This design was run with modified .lib files in place of the original ASAP7 PDK's. Gate delays, capacitances and power were changed (see the excerpt below), so these are not the results of the original ASAP7. The PDK's .lef, .gds and wire RC files are unchanged.

### src/rtl/audio_adc_rx.sv
// Slave-mode serial audio receiver: oversamples codec BCK/LRCK/ADCDAT in the CLK_18_4
// domain and deserializes left-justified MSB-first words into left/right sample pairs.
module audio_adc_rx #(
  parameter int DATA_WIDTH  = 16,
  parameter int SYNC_STAGES = 2
) (
  input  logic                  CLK_18_4,
  input  logic                  RST,
  input  logic                  AUD_BCK,
  input  logic                  AUD_ADCLRCK,
  input  logic                  AUD_ADCDAT,
  output logic [DATA_WIDTH-1:0] left_sample,
  output logic [DATA_WIDTH-1:0] right_sample,
  output logic                  sample_valid,
  output logic                  frame_err
);

  localparam int CNT_W = $clog2(DATA_WIDTH + 1);
  localparam logic [CNT_W-1:0] CNT_FULL = CNT_W'(DATA_WIDTH);
  localparam logic [CNT_W-1:0] CNT_LAST = CNT_W'(DATA_WIDTH - 1);

  logic [SYNC_STAGES-1:0] bck_sync;
  logic [SYNC_STAGES-1:0] lrck_sync;
  logic [SYNC_STAGES-1:0] dat_sync;
  logic                   bck_d;
  logic                   lrck_d;
  logic [DATA_WIDTH-1:0]  shift;
  logic [DATA_WIDTH-1:0]  left_hold;
  logic [CNT_W-1:0]       bit_cnt;
  logic                   left_ok;

  logic                   bck_s;
  logic                   lrck_s;
  logic                   dat_s;
  logic                   bck_rise;
  logic                   lr_edge;
  logic [DATA_WIDTH-1:0]  word_next;

  assign bck_s     = bck_sync[SYNC_STAGES-1];
  assign lrck_s    = lrck_sync[SYNC_STAGES-1];
  assign dat_s     = dat_sync[SYNC_STAGES-1];
  assign bck_rise  = bck_s & ~bck_d;
  assign lr_edge   = lrck_s ^ lrck_d;
  assign word_next = {shift[DATA_WIDTH-2:0], dat_s};

  always_ff @(posedge CLK_18_4) begin
    if (RST) begin
      bck_sync     <= '0;
      lrck_sync    <= '0;
      dat_sync     <= '0;
      bck_d        <= 1'b0;
      lrck_d       <= 1'b0;
      shift        <= '0;
      left_hold    <= '0;
      bit_cnt      <= '0;
      left_ok      <= 1'b0;
      left_sample  <= '0;
      right_sample <= '0;
      sample_valid <= 1'b0;
      frame_err    <= 1'b0;
    end else begin
      bck_sync     <= {bck_sync[SYNC_STAGES-2:0], AUD_BCK};
      lrck_sync    <= {lrck_sync[SYNC_STAGES-2:0], AUD_ADCLRCK};
      dat_sync     <= {dat_sync[SYNC_STAGES-2:0], AUD_ADCDAT};
      bck_d        <= bck_s;
      lrck_d       <= lrck_s;
      sample_valid <= 1'b0;
      frame_err    <= 1'b0;

      if (lr_edge) begin
        // A half-frame that ended part-way through its word is dropped.
        if (bit_cnt != '0 && bit_cnt != CNT_FULL) begin
          frame_err <= 1'b1;
          if (!lrck_d)
            left_ok <= 1'b0;
        end
        // A rise coincident with the LR edge is the MSB of the new word.
        if (bck_rise) begin
          shift   <= word_next;
          bit_cnt <= CNT_W'(1);
        end else begin
          bit_cnt <= '0;
        end
      end else if (bck_rise && bit_cnt != CNT_FULL) begin
        shift   <= word_next;
        bit_cnt <= bit_cnt + CNT_W'(1);
        if (bit_cnt == CNT_LAST) begin
          if (!lrck_s) begin
            left_hold <= word_next;
            left_ok   <= 1'b1;
          end else if (left_ok) begin
            left_sample  <= left_hold;
            right_sample <= word_next;
            sample_valid <= 1'b1;
            left_ok      <= 1'b0;
          end
        end
      end
    end
  end

endmodule

### config.mk
export PLATFORM = asap7
export DESIGN_NAME = audio_adc_rx
export DESIGN_NICKNAME = d
export VERILOG_FILES = /design/src/rtl/audio_adc_rx.sv
export SDC_FILE = /design/constraint.sdc
export NUM_CORES = 1
export LEC_CHECK = 0
export BUFFER_PORTS_ARGS = -buffer_cell BUFx2_ASAP7_75t_R
export CAP_MARGIN = 20
export CORE_MARGIN = 3
export CORE_UTILIZATION = 61
export CORNER = TC
export CTS_BUF_LIST = BUFx8_ASAP7_75t_R
export CTS_CLUSTER_DIAMETER = 5
export DETAILED_ROUTE_END_ITERATION = 7
export PLACE_DENSITY = 0.89
export SYNTH_ARGS = -nofsm -noshare
export SYNTH_HDL_FRONTEND = slang
export SYNTH_SLANG_ARGS = --single-unit
export TC_NLDM_LIB_FILES = /design/modified/asap7sc7p5t_AO_RVT_TT_nldm_211120.lib /design/modified/asap7sc7p5t_INVBUF_RVT_TT_nldm_220122.lib /design/modified/asap7sc7p5t_OA_RVT_TT_nldm_211120.lib /design/modified/asap7sc7p5t_SIMPLE_RVT_TT_nldm_211120.lib /design/modified/asap7sc7p5t_SEQ_RVT_TT_nldm_220123.lib
### constraint.sdc
# times in ps, capacitances in fF
create_clock -name CLK_18_4 -period 440 [get_ports CLK_18_4]
set_input_delay 44 -clock CLK_18_4 [delete_from_list [all_inputs] [get_ports CLK_18_4]]
set_output_delay 44 -clock CLK_18_4 [all_outputs]
set_load 2 [all_outputs]
### asap7_excerpts/config.mk
# From asap7/config.mk (excerpt)
# The design's config.mk overrides what is set with ?=.
export DONT_USE_CELLS          = *x1p*_ASAP7* *xp*_ASAP7*
export DONT_USE_CELLS          += SDF* ICG*
export MIN_ROUTING_LAYER       ?= M2
export MIN_CLK_ROUTING_LAYER   ?= M4
export MAX_ROUTING_LAYER       ?= M7
### asap7_excerpts/tech.lef
# From asap7/lef/asap7_tech_1x_201209.lef (excerpt)
LAYER M1
  TYPE ROUTING ;
  DIRECTION VERTICAL ;
  PITCH 0.036 ;
  WIDTH 0.018 ;
END M1
LAYER M2
  TYPE ROUTING ;
  DIRECTION HORIZONTAL ;
  WIDTH 0.018 ;
  PITCH 0.045 0.036 ;
END M2
LAYER M3
  TYPE ROUTING ;
  DIRECTION VERTICAL ;
  PITCH 0.036 ;
  WIDTH 0.018 ;
END M3
LAYER M4
  TYPE ROUTING ;
  DIRECTION HORIZONTAL ;
  PITCH 0.048 ;
  WIDTH 0.024 ;
END M4
LAYER M5
  TYPE ROUTING ;
  DIRECTION VERTICAL ;
  PITCH 0.048 ;
  WIDTH 0.024 ;
END M5
LAYER M6
  TYPE ROUTING ;
  DIRECTION HORIZONTAL ;
  PITCH 0.064 ;
  WIDTH 0.032 ;
END M6
LAYER M7
  TYPE ROUTING ;
  DIRECTION VERTICAL ;
  PITCH 0.064 ;
  WIDTH 0.032 ;
  TYPE ROUTING ;
  DIRECTION VERTICAL ;
END M7
# From asap7/lef/asap7sc7p5t_28_R_1x_220121a.lef (excerpt)
SITE asap7sc7p5t
  CLASS CORE ;
  SIZE 0.054 BY 0.270 ;
END asap7sc7p5t
### asap7_excerpts/setRC.tcl
# From asap7/setRC.tcl (excerpt)
# Resistance in kohm and capacitance in fF, per um of wire. Final timing uses extracted values instead.
set_layer_rc -layer M2 -resistance 4.62311E-02 -capacitance 1.84542E-01
set_layer_rc -layer M3 -resistance 3.63251E-02 -capacitance 1.53955E-01
set_layer_rc -layer M4 -resistance 2.03083E-02 -capacitance 1.89434E-01
set_layer_rc -layer M5 -resistance 1.93005E-02 -capacitance 1.71593E-01
set_layer_rc -layer M6 -resistance 1.18619E-02 -capacitance 1.76146E-01
set_layer_rc -layer M7 -resistance 1.25311E-02 -capacitance 1.47030E-01
set_wire_rc -signal -resistance 3.23151E-02 -capacitance 1.73323E-01
set_wire_rc -clock -resistance 5.13971E-02 -capacitance 1.44549E-01
### asap7_excerpts/modified/cells.lib
/* modified .lib (not the original values) */
/* An excerpt, not the whole library; the values are the modified ones that the flow read. It holds,
   for a selection of cell families, the type with the most total area after synthesis. It also
   covers part of the worst setup path after layout. Delay tables are given for some arcs of that
   path, cut to the rows and columns near its slews and loads. The other tables are samples, cut to
   their first index points. Units and nominal conditions, the same in each file, are given once.
   Everything else is left out. */
/* /design/modified/asap7sc7p5t_AO_RVT_TT_nldm_211120.lib (modified) */
library (asap7sc7p5t_AO_RVT_TT_nldm_211120) {
  delay_model : table_lookup;
  capacitive_load_unit (1,ff);
  leakage_power_unit : "1pW";
  time_unit : "1ps";
  voltage_unit : "1V";
  nom_voltage : 0.7;
  lu_table_template (delay_template_7x7_x1) {
    variable_1 : input_net_transition;
    variable_2 : total_output_net_capacitance;
  }
  power_lut_template (power_template_7x7_x1) {
    variable_1 : input_transition_time;
    variable_2 : total_output_net_capacitance;
  }
  cell (AOI211x1_ASAP7_75t_R) {
    area : 0.17496;
    leakage_power () {
      value : 98.8558;
    }
    pin (Y) {
      direction : output;
      function : "(!A1 * !B * !C) + (!A2 * !B * !C)";
      timing () {
        related_pin : "A2";
        timing_sense : negative_unate;
        timing_type : combinational;
        cell_fall (delay_template_7x7_x1) {
          index_1 ("80, 160, 320");
          index_2 ("0.72, 1.44, 2.88");
          values ( \
            "41.5695, 49.6686, 62.9048", \
            "55.6782, 66.0967, 83.8198", \
            "75.8202, 89.4357, 112.917" \
          );
        }
      }
      internal_power () {
        related_pin : "C";
        when : "(!A1 * !A2 * !B)";
        rise_power (power_template_7x7_x1) {
          index_1 ("5, 10");
          index_2 ("0.72, 1.44, 2.88");
          values ( \
            "0.133378, 0.135129, 0.136659", \
            "0.130116, 0.131805, 0.134357" \
          );
        }
      }
    }
    pin (A1) {
      direction : input;
      capacitance : 0.74743;
    }
    pin (A2) {
      direction : input;
      capacitance : 0.823603;
    }
    pin (B) {
      direction : input;
      capacitance : 0.801412;
    }
    pin (C) {
      direction : input;
      capacitance : 0.877413;
    }
  }
}
/* /design/modified/asap7sc7p5t_INVBUF_RVT_TT_nldm_220122.lib (modified) */
library (asap7sc7p5t_INVBUF_RVT_TT_nldm_211120) {
  lu_table_template (delay_template_7x7_x1) {
    variable_1 : input_net_transition;
    variable_2 : total_output_net_capacitance;
  }
  cell (BUFx2_ASAP7_75t_R) {
    area : 0.0729;
    leakage_power () {
      value : 180.082;
    }
    pin (Y) {
      direction : output;
      function : "A";
      timing () {
        related_pin : "A";
        timing_sense : positive_unate;
        timing_type : combinational;
        cell_rise (delay_template_7x7_x1) {
          index_1 ("5, 10");
          index_2 ("1.44, 2.88, 5.76");
          values ( \
            "18.6816, 22.3392, 28.9302", \
            "20.6426, 24.2234, 30.9352" \
          );
        }
      }
    }
    pin (A) {
      direction : input;
      capacitance : 0.635792;
    }
  }
  cell (INVx1_ASAP7_75t_R) {
    area : 0.04374;
    leakage_power () {
      value : 44.5082;
    }
    pin (Y) {
      direction : output;
      function : "!A";
      timing () {
        related_pin : "A";
        timing_sense : negative_unate;
        timing_type : combinational;
        cell_rise (delay_template_7x7_x1) {
          index_1 ("5, 10, 20");
          index_2 ("0.72, 1.44");
          values ( \
            "11.0514, 15.746", \
            "13.919, 18.5854", \
            "18.5491, 24.4298" \
          );
        }
      }
    }
    pin (A) {
      direction : input;
      capacitance : 0.700519;
    }
  }
}
/* /design/modified/asap7sc7p5t_OA_RVT_TT_nldm_211120.lib (modified) */
library (asap7sc7p5t_OA_RVT_TT_nldm_211120) {
  lu_table_template (delay_template_7x7_x1) {
    variable_1 : input_net_transition;
    variable_2 : total_output_net_capacitance;
  }
  cell (OA21x2_ASAP7_75t_R) {
    area : 0.10206;
    leakage_power () {
      value : 273.846;
    }
    pin (Y) {
      direction : output;
      function : "(A1 * B) + (A2 * B)";
      timing () {
        related_pin : "A1";
        timing_sense : positive_unate;
        timing_type : combinational;
        cell_rise (delay_template_7x7_x1) {
          index_1 ("5, 10");
          index_2 ("1.44, 2.88");
          values ( \
            "30.9213, 36.3277", \
            "33.1509, 38.5535" \
          );
        }
      }
    }
    pin (A1) {
      direction : input;
      capacitance : 0.515856;
    }
    pin (A2) {
      direction : input;
      capacitance : 0.543949;
    }
    pin (B) {
      direction : input;
      capacitance : 0.532568;
    }
  }
}
/* /design/modified/asap7sc7p5t_SIMPLE_RVT_TT_nldm_211120.lib (modified) */
library (asap7sc7p5t_SIMPLE_RVT_TT_nldm_211120) {
  lu_table_template (delay_template_7x7_x1) {
    variable_1 : input_net_transition;
    variable_2 : total_output_net_capacitance;
  }
  power_lut_template (power_template_7x7_x1) {
    variable_1 : input_transition_time;
    variable_2 : total_output_net_capacitance;
  }
  cell (AND2x2_ASAP7_75t_R) {
    area : 0.08748;
    pin (Y) {
      direction : output;
      function : "(A * B)";
      timing () {
        related_pin : "B";
        timing_sense : positive_unate;
        timing_type : combinational;
        cell_fall (delay_template_7x7_x1) {
          index_1 ("80, 160");
          index_2 ("11.52, 23.04");
          values ( \
            "69.4036, 91.7726", \
            "85.735, 108.081" \
          );
        }
      }
    }
    pin (A) {
      direction : input;
      capacitance : 0.633157;
    }
    pin (B) {
      direction : input;
      capacitance : 0.689482;
    }
  }
  cell (AND4x1_ASAP7_75t_R) {
    area : 0.10206;
    leakage_power () {
      value : 72.781;
    }
    pin (Y) {
      direction : output;
      function : "(A * B * C * D)";
      internal_power () {
        related_pin : "D";
        rise_power (power_template_7x7_x1) {
          index_1 ("5, 10");
          index_2 ("0.72, 1.44, 2.88");
          values ( \
            "0.069814, 0.0722858, 0.0755156", \
            "0.0676083, 0.0700112, 0.0731869" \
          );
        }
      }
    }
    pin (A) {
      direction : input;
      capacitance : 0.778952;
    }
    pin (B) {
      direction : input;
      capacitance : 0.723803;
    }
    pin (C) {
      direction : input;
      capacitance : 0.719588;
    }
    pin (D) {
      direction : input;
      capacitance : 0.74379;
    }
  }
  cell (NAND3x2_ASAP7_75t_R) {
    area : 0.2916;
    leakage_power () {
      value : 276.086;
    }
    pin (Y) {
      direction : output;
      function : "(!A) + (!B) + (!C)";
      timing () {
        related_pin : "C";
        timing_sense : negative_unate;
        timing_type : combinational;
        cell_rise (delay_template_7x7_x1) {
          index_1 ("40, 80, 160, 320");
          index_2 ("5.76, 11.52, 23.04, 46.08");
          values ( \
            "62.4364, 82.6019, 121.869, 200.22", \
            "85.3738, 108.322, 148.254, 226.626", \
            "118.726, 149.671, 199.271, 278.773", \
            "166.849, 207.582, 275.647, 379.169" \
          );
        }
      }
    }
    pin (A) {
      direction : input;
      capacitance : 3.27836;
    }
    pin (B) {
      direction : input;
      capacitance : 3.20462;
    }
    pin (C) {
      direction : input;
      capacitance : 2.95699;
    }
  }
  cell (NOR2x1_ASAP7_75t_R) {
    area : 0.08748;
    leakage_power () {
      value : 109.144;
    }
    pin (Y) {
      direction : output;
      function : "(!A * !B)";
      timing () {
        related_pin : "A";
        timing_sense : negative_unate;
        timing_type : combinational;
        cell_rise (delay_template_7x7_x1) {
          index_1 ("5, 10");
          index_2 ("0.72, 1.44");
          values ( \
            "10.0658, 13.1087", \
            "11.6966, 14.7635" \
          );
        }
      }
    }
    pin (A) {
      direction : input;
      capacitance : 1.13154;
    }
    pin (B) {
      direction : input;
      capacitance : 1.14941;
    }
  }
  cell (OR4x1_ASAP7_75t_R) {
    area : 0.10206;
    leakage_power () {
      value : 119.028;
    }
    pin (Y) {
      direction : output;
      function : "(A) + (B) + (C) + (D)";
      timing () {
        related_pin : "A";
        timing_sense : positive_unate;
        timing_type : combinational;
        cell_rise (delay_template_7x7_x1) {
          index_1 ("5, 10");
          index_2 ("0.72, 1.44, 2.88");
          values ( \
            "22.8091, 27.9901, 37.831", \
            "25.6735, 30.83, 40.68" \
          );
        }
      }
    }
    pin (A) {
      direction : input;
      capacitance : 0.727333;
    }
    pin (B) {
      direction : input;
      capacitance : 0.673263;
    }
    pin (C) {
      direction : input;
      capacitance : 0.668288;
    }
    pin (D) {
      direction : input;
      capacitance : 0.692023;
    }
  }
  cell (XNOR2x1_ASAP7_75t_R) {
    area : 0.17496;
    leakage_power () {
      value : 302.052;
    }
    pin (Y) {
      direction : output;
      function : "(A * B) + (!A * !B)";
      timing () {
        related_pin : "A";
        timing_sense : positive_unate;
        timing_type : combinational;
        when : "B";
        cell_rise (delay_template_7x7_x1) {
          index_1 ("5, 10");
          index_2 ("0.72, 1.44, 2.88");
          values ( \
            "34.1179, 37.9641, 44.1013", \
            "36.6588, 40.3359, 46.6141" \
          );
        }
      }
    }
    pin (A) {
      direction : input;
      capacitance : 1.82347;
    }
    pin (B) {
      direction : input;
      capacitance : 1.81962;
    }
  }
}
/* /design/modified/asap7sc7p5t_SEQ_RVT_TT_nldm_220123.lib (modified) */
library (asap7sc7p5t_SEQ_RVT_TT_nldm_220123) {
  lu_table_template (delay_template_7x7) {
    variable_1 : input_net_transition;
    variable_2 : total_output_net_capacitance;
  }
  power_lut_template (passive_power_template_7x1) {
    variable_1 : input_transition_time;
  }
  cell (DFFHQNx1_ASAP7_75t_R) {
    area : 0.2916;
    leakage_power () {
      value : 395.148;
    }
    pin (QN) {
      direction : output;
      function : "IQN";
      timing () {
        related_pin : "CLK";
        timing_sense : non_unate;
        timing_type : rising_edge;
        cell_fall (delay_template_7x7) {
          index_1 ("10, 20");
          index_2 ("2.88, 5.76, 11.52");
          values ( \
            "101.948, 122.824, 157.477", \
            "107.443, 128.325, 162.99" \
          );
        }
      }
    }
    pin (CLK) {
      direction : input;
      capacitance : 0.460494;
      internal_power () {
        when : "(!D * !QN)";
        fall_power (passive_power_template_7x1) {
          index_1 ("5, 10, 20");
          values ( \
            "0.424639, 0.4221, 0.417734" \
          );
        }
      }
    }
    pin (D) {
      direction : input;
      capacitance : 0.542057;
    }
    ff (IQN,IQNN) {
      clocked_on : "CLK";
      next_state : "!D";
    }
  }
}
# results with the modified .lib
# The excerpt's cells in the synthesized netlist
# synth_cell_usage
lib_cell	n	area_um2
DFFHQNx1	79	23.036
AOI211x1	63	11.022
AND4x1	51	5.205
BUFx2	24	1.750
INVx1	40	1.750
OA21x2	16	1.633
AND2x2	7	0.612
NOR2x1	7	0.612
NAND3x2	2	0.583
OR4x1	2	0.204
XNOR2x1	1	0.175
other types (16)	28	3.543
total	320	50.126

# Worst setup path after layout, arc by arc
# Loads are pin plus wire capacitance. Wire resistance can move a delay away from a plain table lookup.
# layout_launch
path_kind	register to register
launch_clk_at_ps	59.9
# layout_arcs
lib_cell	pins	edges	wire_delay_in_ps	in_slew_ps	fanout	load_fF	arc_delay_ps
DFFHQNx1	CLK -> QN	rise -> fall	0.0	16.3	5	6.37	129.8
AND2x2	B -> Y	fall -> fall	0.4	98.4	18	17.79	83.2
NAND3x2	C -> Y	fall -> rise	0.9	83.8	16	16.13	125.2
AOI211x1	A2 -> Y	rise -> fall	4.0	165.2	1	0.91	59.2
# layout_path_end
arrival_ps	462.7
required_time_ps	479.6
slack_ps	16.9

# results with the modified .lib
==> metrics.csv <==
metric,value,unit
result of the run,finished clean,
number of buffers on the longest clock path,2,
die outline width,15.1,µm
first-pass detailed-route iteration total,4,
cell types with the largest area share after synthesis,"DFFHQNx1_ASAP7_75t_R (46%), AOI211x1_ASAP7_75t_R (22%), AND4x1_ASAP7_75t_R (10%)",
"worst slack, placed",28.6,ps
total number of vias,3081,
required time at the worst-slack endpoint,480,ps
clock input transition at the sequential cells of the worst setup and hold paths,17,ps
number of nets with antenna violations after routing,0,
dominant register cell in the synthesized netlist,DFFHQNx1_ASAP7_75t_R,
remaining max-slew budget at the tightest pin,0.172,
class of the most critical hold timing path,in -> reg,
global-route wire length before repair,1.44,mm
"Hold Violations, Final",0,
Worst IR Drop VDD,2.50,mV
leakage power of the design,63.1,nW
Top Metal Used,M5,
minimum period implied by the final worst setup slack,423,ps
termination of the worst setup path,left_hold[9]$_SDFFE_PP0P_,
Post-Syn Area,50.1,µm²
Core Rows,32,
sum of negative setup slack,0,ps
instance count of the mapped netlist,320,
count of instances resized after the clock tree is built,0,
post-synth net total,325,
aggregate routed wire length,890,µm
share of post-route cells with drive strength above 1,0.280,
largest driver fanout on the critical path,18,
number of design rule violations left after detail routing,0,
drt via density,7.37,
Critical path origin,lrck_sync[1]$_SDFF_PP0_,
number of flip-flops and latches in the synthesized netlist,79,
Layout area overhead,10.1,%
height of the die,15.1,µm
post-route non-filler standard cell count,418,
Skew-Pair Late Insertion Delay,61,ps
slew at the pin with the worst max-slew slack,265,ps
initial core utilization,0.643,
area of all placed cells without fillers,55.2,µm²
highest attainable clock frequency,2360,MHz
number of failing setup endpoints in the final timing report,0,
proportion of netlist area held by the largest area contributor,0.460,
fin util,0.708,
worst-case reg-to-reg path depth,3,
number of top-level pins,39,
count of routing violations after the opening detailed-route iteration,56,
endpoint of the worst-slack reg-to-reg timing path,left_hold[9]$_SDFFE_PP0P_,
CTS tree,done,
total CTS buffers,9,
average wire per standard cell,2.13,µm
Worst Setup End Kind,register,
Global Route Usage Sum,0.0476,
RR Startpoint,lrck_sync[1]$_SDFF_PP0_,
Async SR Flop Fraction,0,
Placed Instance Area,52.8,µm²
clk_skew,4.38,ps
worst setup margin,16.9,ps
final cycle utilization of the critical path,0.962,
Placeable Area,77.9,µm²
number of input and output port buffers inserted,38,
synth unique cells,27,
average size of a mapped cell,0.157,µm²
setup repair after global routing missed its margin,no,
M4 WL post-DR,71,µm
DRT M2 WL,362,µm
final layout net count,354,
largest net degree at the start of global routing,64,
final slew viol count,0,
vias in the first global route,2888,
Yosys warning total,1,
Max Cap Viol,0,
placed wire-length estimate after detailed placement,613,µm
cell taking the most area after synthesis,DFFHQNx1_ASAP7_75t_R,
power density over the cells,6230,mW/mm²
number of placed cells counting well taps,398,
kind of start point of the critical path,register,
last weighted congestion value of the routability-driven placer,0.548,
clock root buffer,BUFx8_ASAP7_75t_R,
Diodes inserted,0,
minimum setup slack among reg-to-reg paths,17,ps
total grt overflow,0,
M3 routed wirelength,432,µm
most frequently used cell type in the post-synthesis netlist,DFFHQNx1_ASAP7_75t_R,
Max H-tree Level,3,
share of the yosys chip area belonging to registers,0.460,
ranking of synthesized cells by instance count,"DFFHQNx1_ASAP7_75t_R (79), AOI211x1_ASAP7_75t_R (63), AND4x1_ASAP7_75t_R (51)",
CP Data Arrival Time,463,ps
total clock sinks,79,
CP Class,reg -> reg,
Die Outline Area,227,µm²
-- worst min-delay path by stage --
stage | end | from | cells after the start | slack (ps)
finish | dat_sync[0]$_SDFF_PP0_ | AUD_ADCDAT | 3 | 16
global route | dat_sync[0]$_SDFF_PP0_ | AUD_ADCDAT | 3 | 16
CTS | dat_sync[0]$_SDFF_PP0_ | AUD_ADCDAT | 3 | 16
detailed placement | bck_sync[0]$_SDFF_PP0_ | AUD_BCK | 2 | 66
global placement | lrck_sync[0]$_SDFF_PP0_ | AUD_ADCLRCK | 2 | 66
floorplan | bck_sync[0]$_SDFF_PP0_ | AUD_BCK | 1 | 47
-- power breakdown --
group          total (mW)  internal [mW]  leakage, nW  switching, mW
combinational      0.0172        0.00641         29.6         0.0108
clock               0.163         0.0853         3.49         0.0772
sequential          0.164          0.160         30.1        0.00418
total               0.344          0.252         63.1         0.0921
-- flip-flops by register name (all words and copies together), names as in the netlist --
register / count
left_hold: 16
left_sample: 16
right_sample: 16
shift: 15
bit_cnt: 5
bck_sync: 2
dat_sync: 2
lrck_sync: 2
bck_d: 1
frame_err: 1
left_ok: 1
lrck_d: 1
sample_valid: 1
-- kinds of logic (layout without fill, tap and decap cells) --
logic type | Yosys count | count (layout) | synth area share
AO/OA/AOI/OAI | 85 | 85 | 0.266
buffers and inverters | 73 | 107 | 0.0925
flip-flops | 79 | 79 | 0.460
AND/OR/NAND/NOR | 80 | 80 | 0.172
XOR/XNOR | 3 | 3 | 0.00989
-- per-layer routing --
metal | global-route usage | up-vias
M7 | 0 | -
M3 | 0.0917 | 161
M2 | 0.108 | 1682
M5 | 0.0135 | 0
M6 | 0 | 0
M4 | 0.0178 | 27
M1 | - | 1211
-- placed cells by master (no fill, tap or decap), types with 3 or more instances in the layout --
| master | instances |
|---|---|
| AND3x1_ASAP7_75t_R | 3 |
| DFFHQNx1_ASAP7_75t_R | 78 |
| AND4x1_ASAP7_75t_R | 51 |
| BUFx2_ASAP7_75t_R | 41 |
| BUFx3_ASAP7_75t_R | 6 |
| AND2x2_ASAP7_75t_R | 7 |
| INVx2_ASAP7_75t_R | 4 |
| INVx1_ASAP7_75t_R | 41 |
| OA21x2_ASAP7_75t_R | 16 |
| NOR2x1_ASAP7_75t_R | 7 |
| BUFx8_ASAP7_75t_R | 10 |
| AOI211x1_ASAP7_75t_R | 63 |
-- what timing repair did --
item,in CTS,in global routing
hold endpoints to repair,4,0
hold buffers,4,0
setup buffers,0,0
-- area by class of cell --
class | count | area, µm²
Sequential cell | 79 | 23.1
Fill cell | 348 | 22.7
Multi-Input combinational cell | 168 | 22.5
Timing Repair Buffer | 49 | 3.81
Inverter | 42 | 1.87
Tap cell | 64 | 1.87
Clock buffer | 10 | 1.75
Clock inverter | 6 | 0.394
-- through the flow --
stage | total power [mW] | hold WS (ps)
2_1_floorplan | 0.185 | 46.9
3_3_place_gp | 0.186 | 65.9
3_5_place_dp | 0.186 | 66.2
4_1_cts | 0.344 | 16.1
5_1_grt | 0.352 | 15.9
6_report | 0.344 | 15.6
-- worst max-delay path, cell delays in order, from the launching register on --
cell and delay, ps:
DFFHQNx1_ASAP7_75t_R 130, AND2x2_ASAP7_75t_R 83, NAND3x2_ASAP7_75t_R 125, AOI211x1_ASAP7_75t_R 59
No activity file was read; power rests on OpenSTA's default activity.
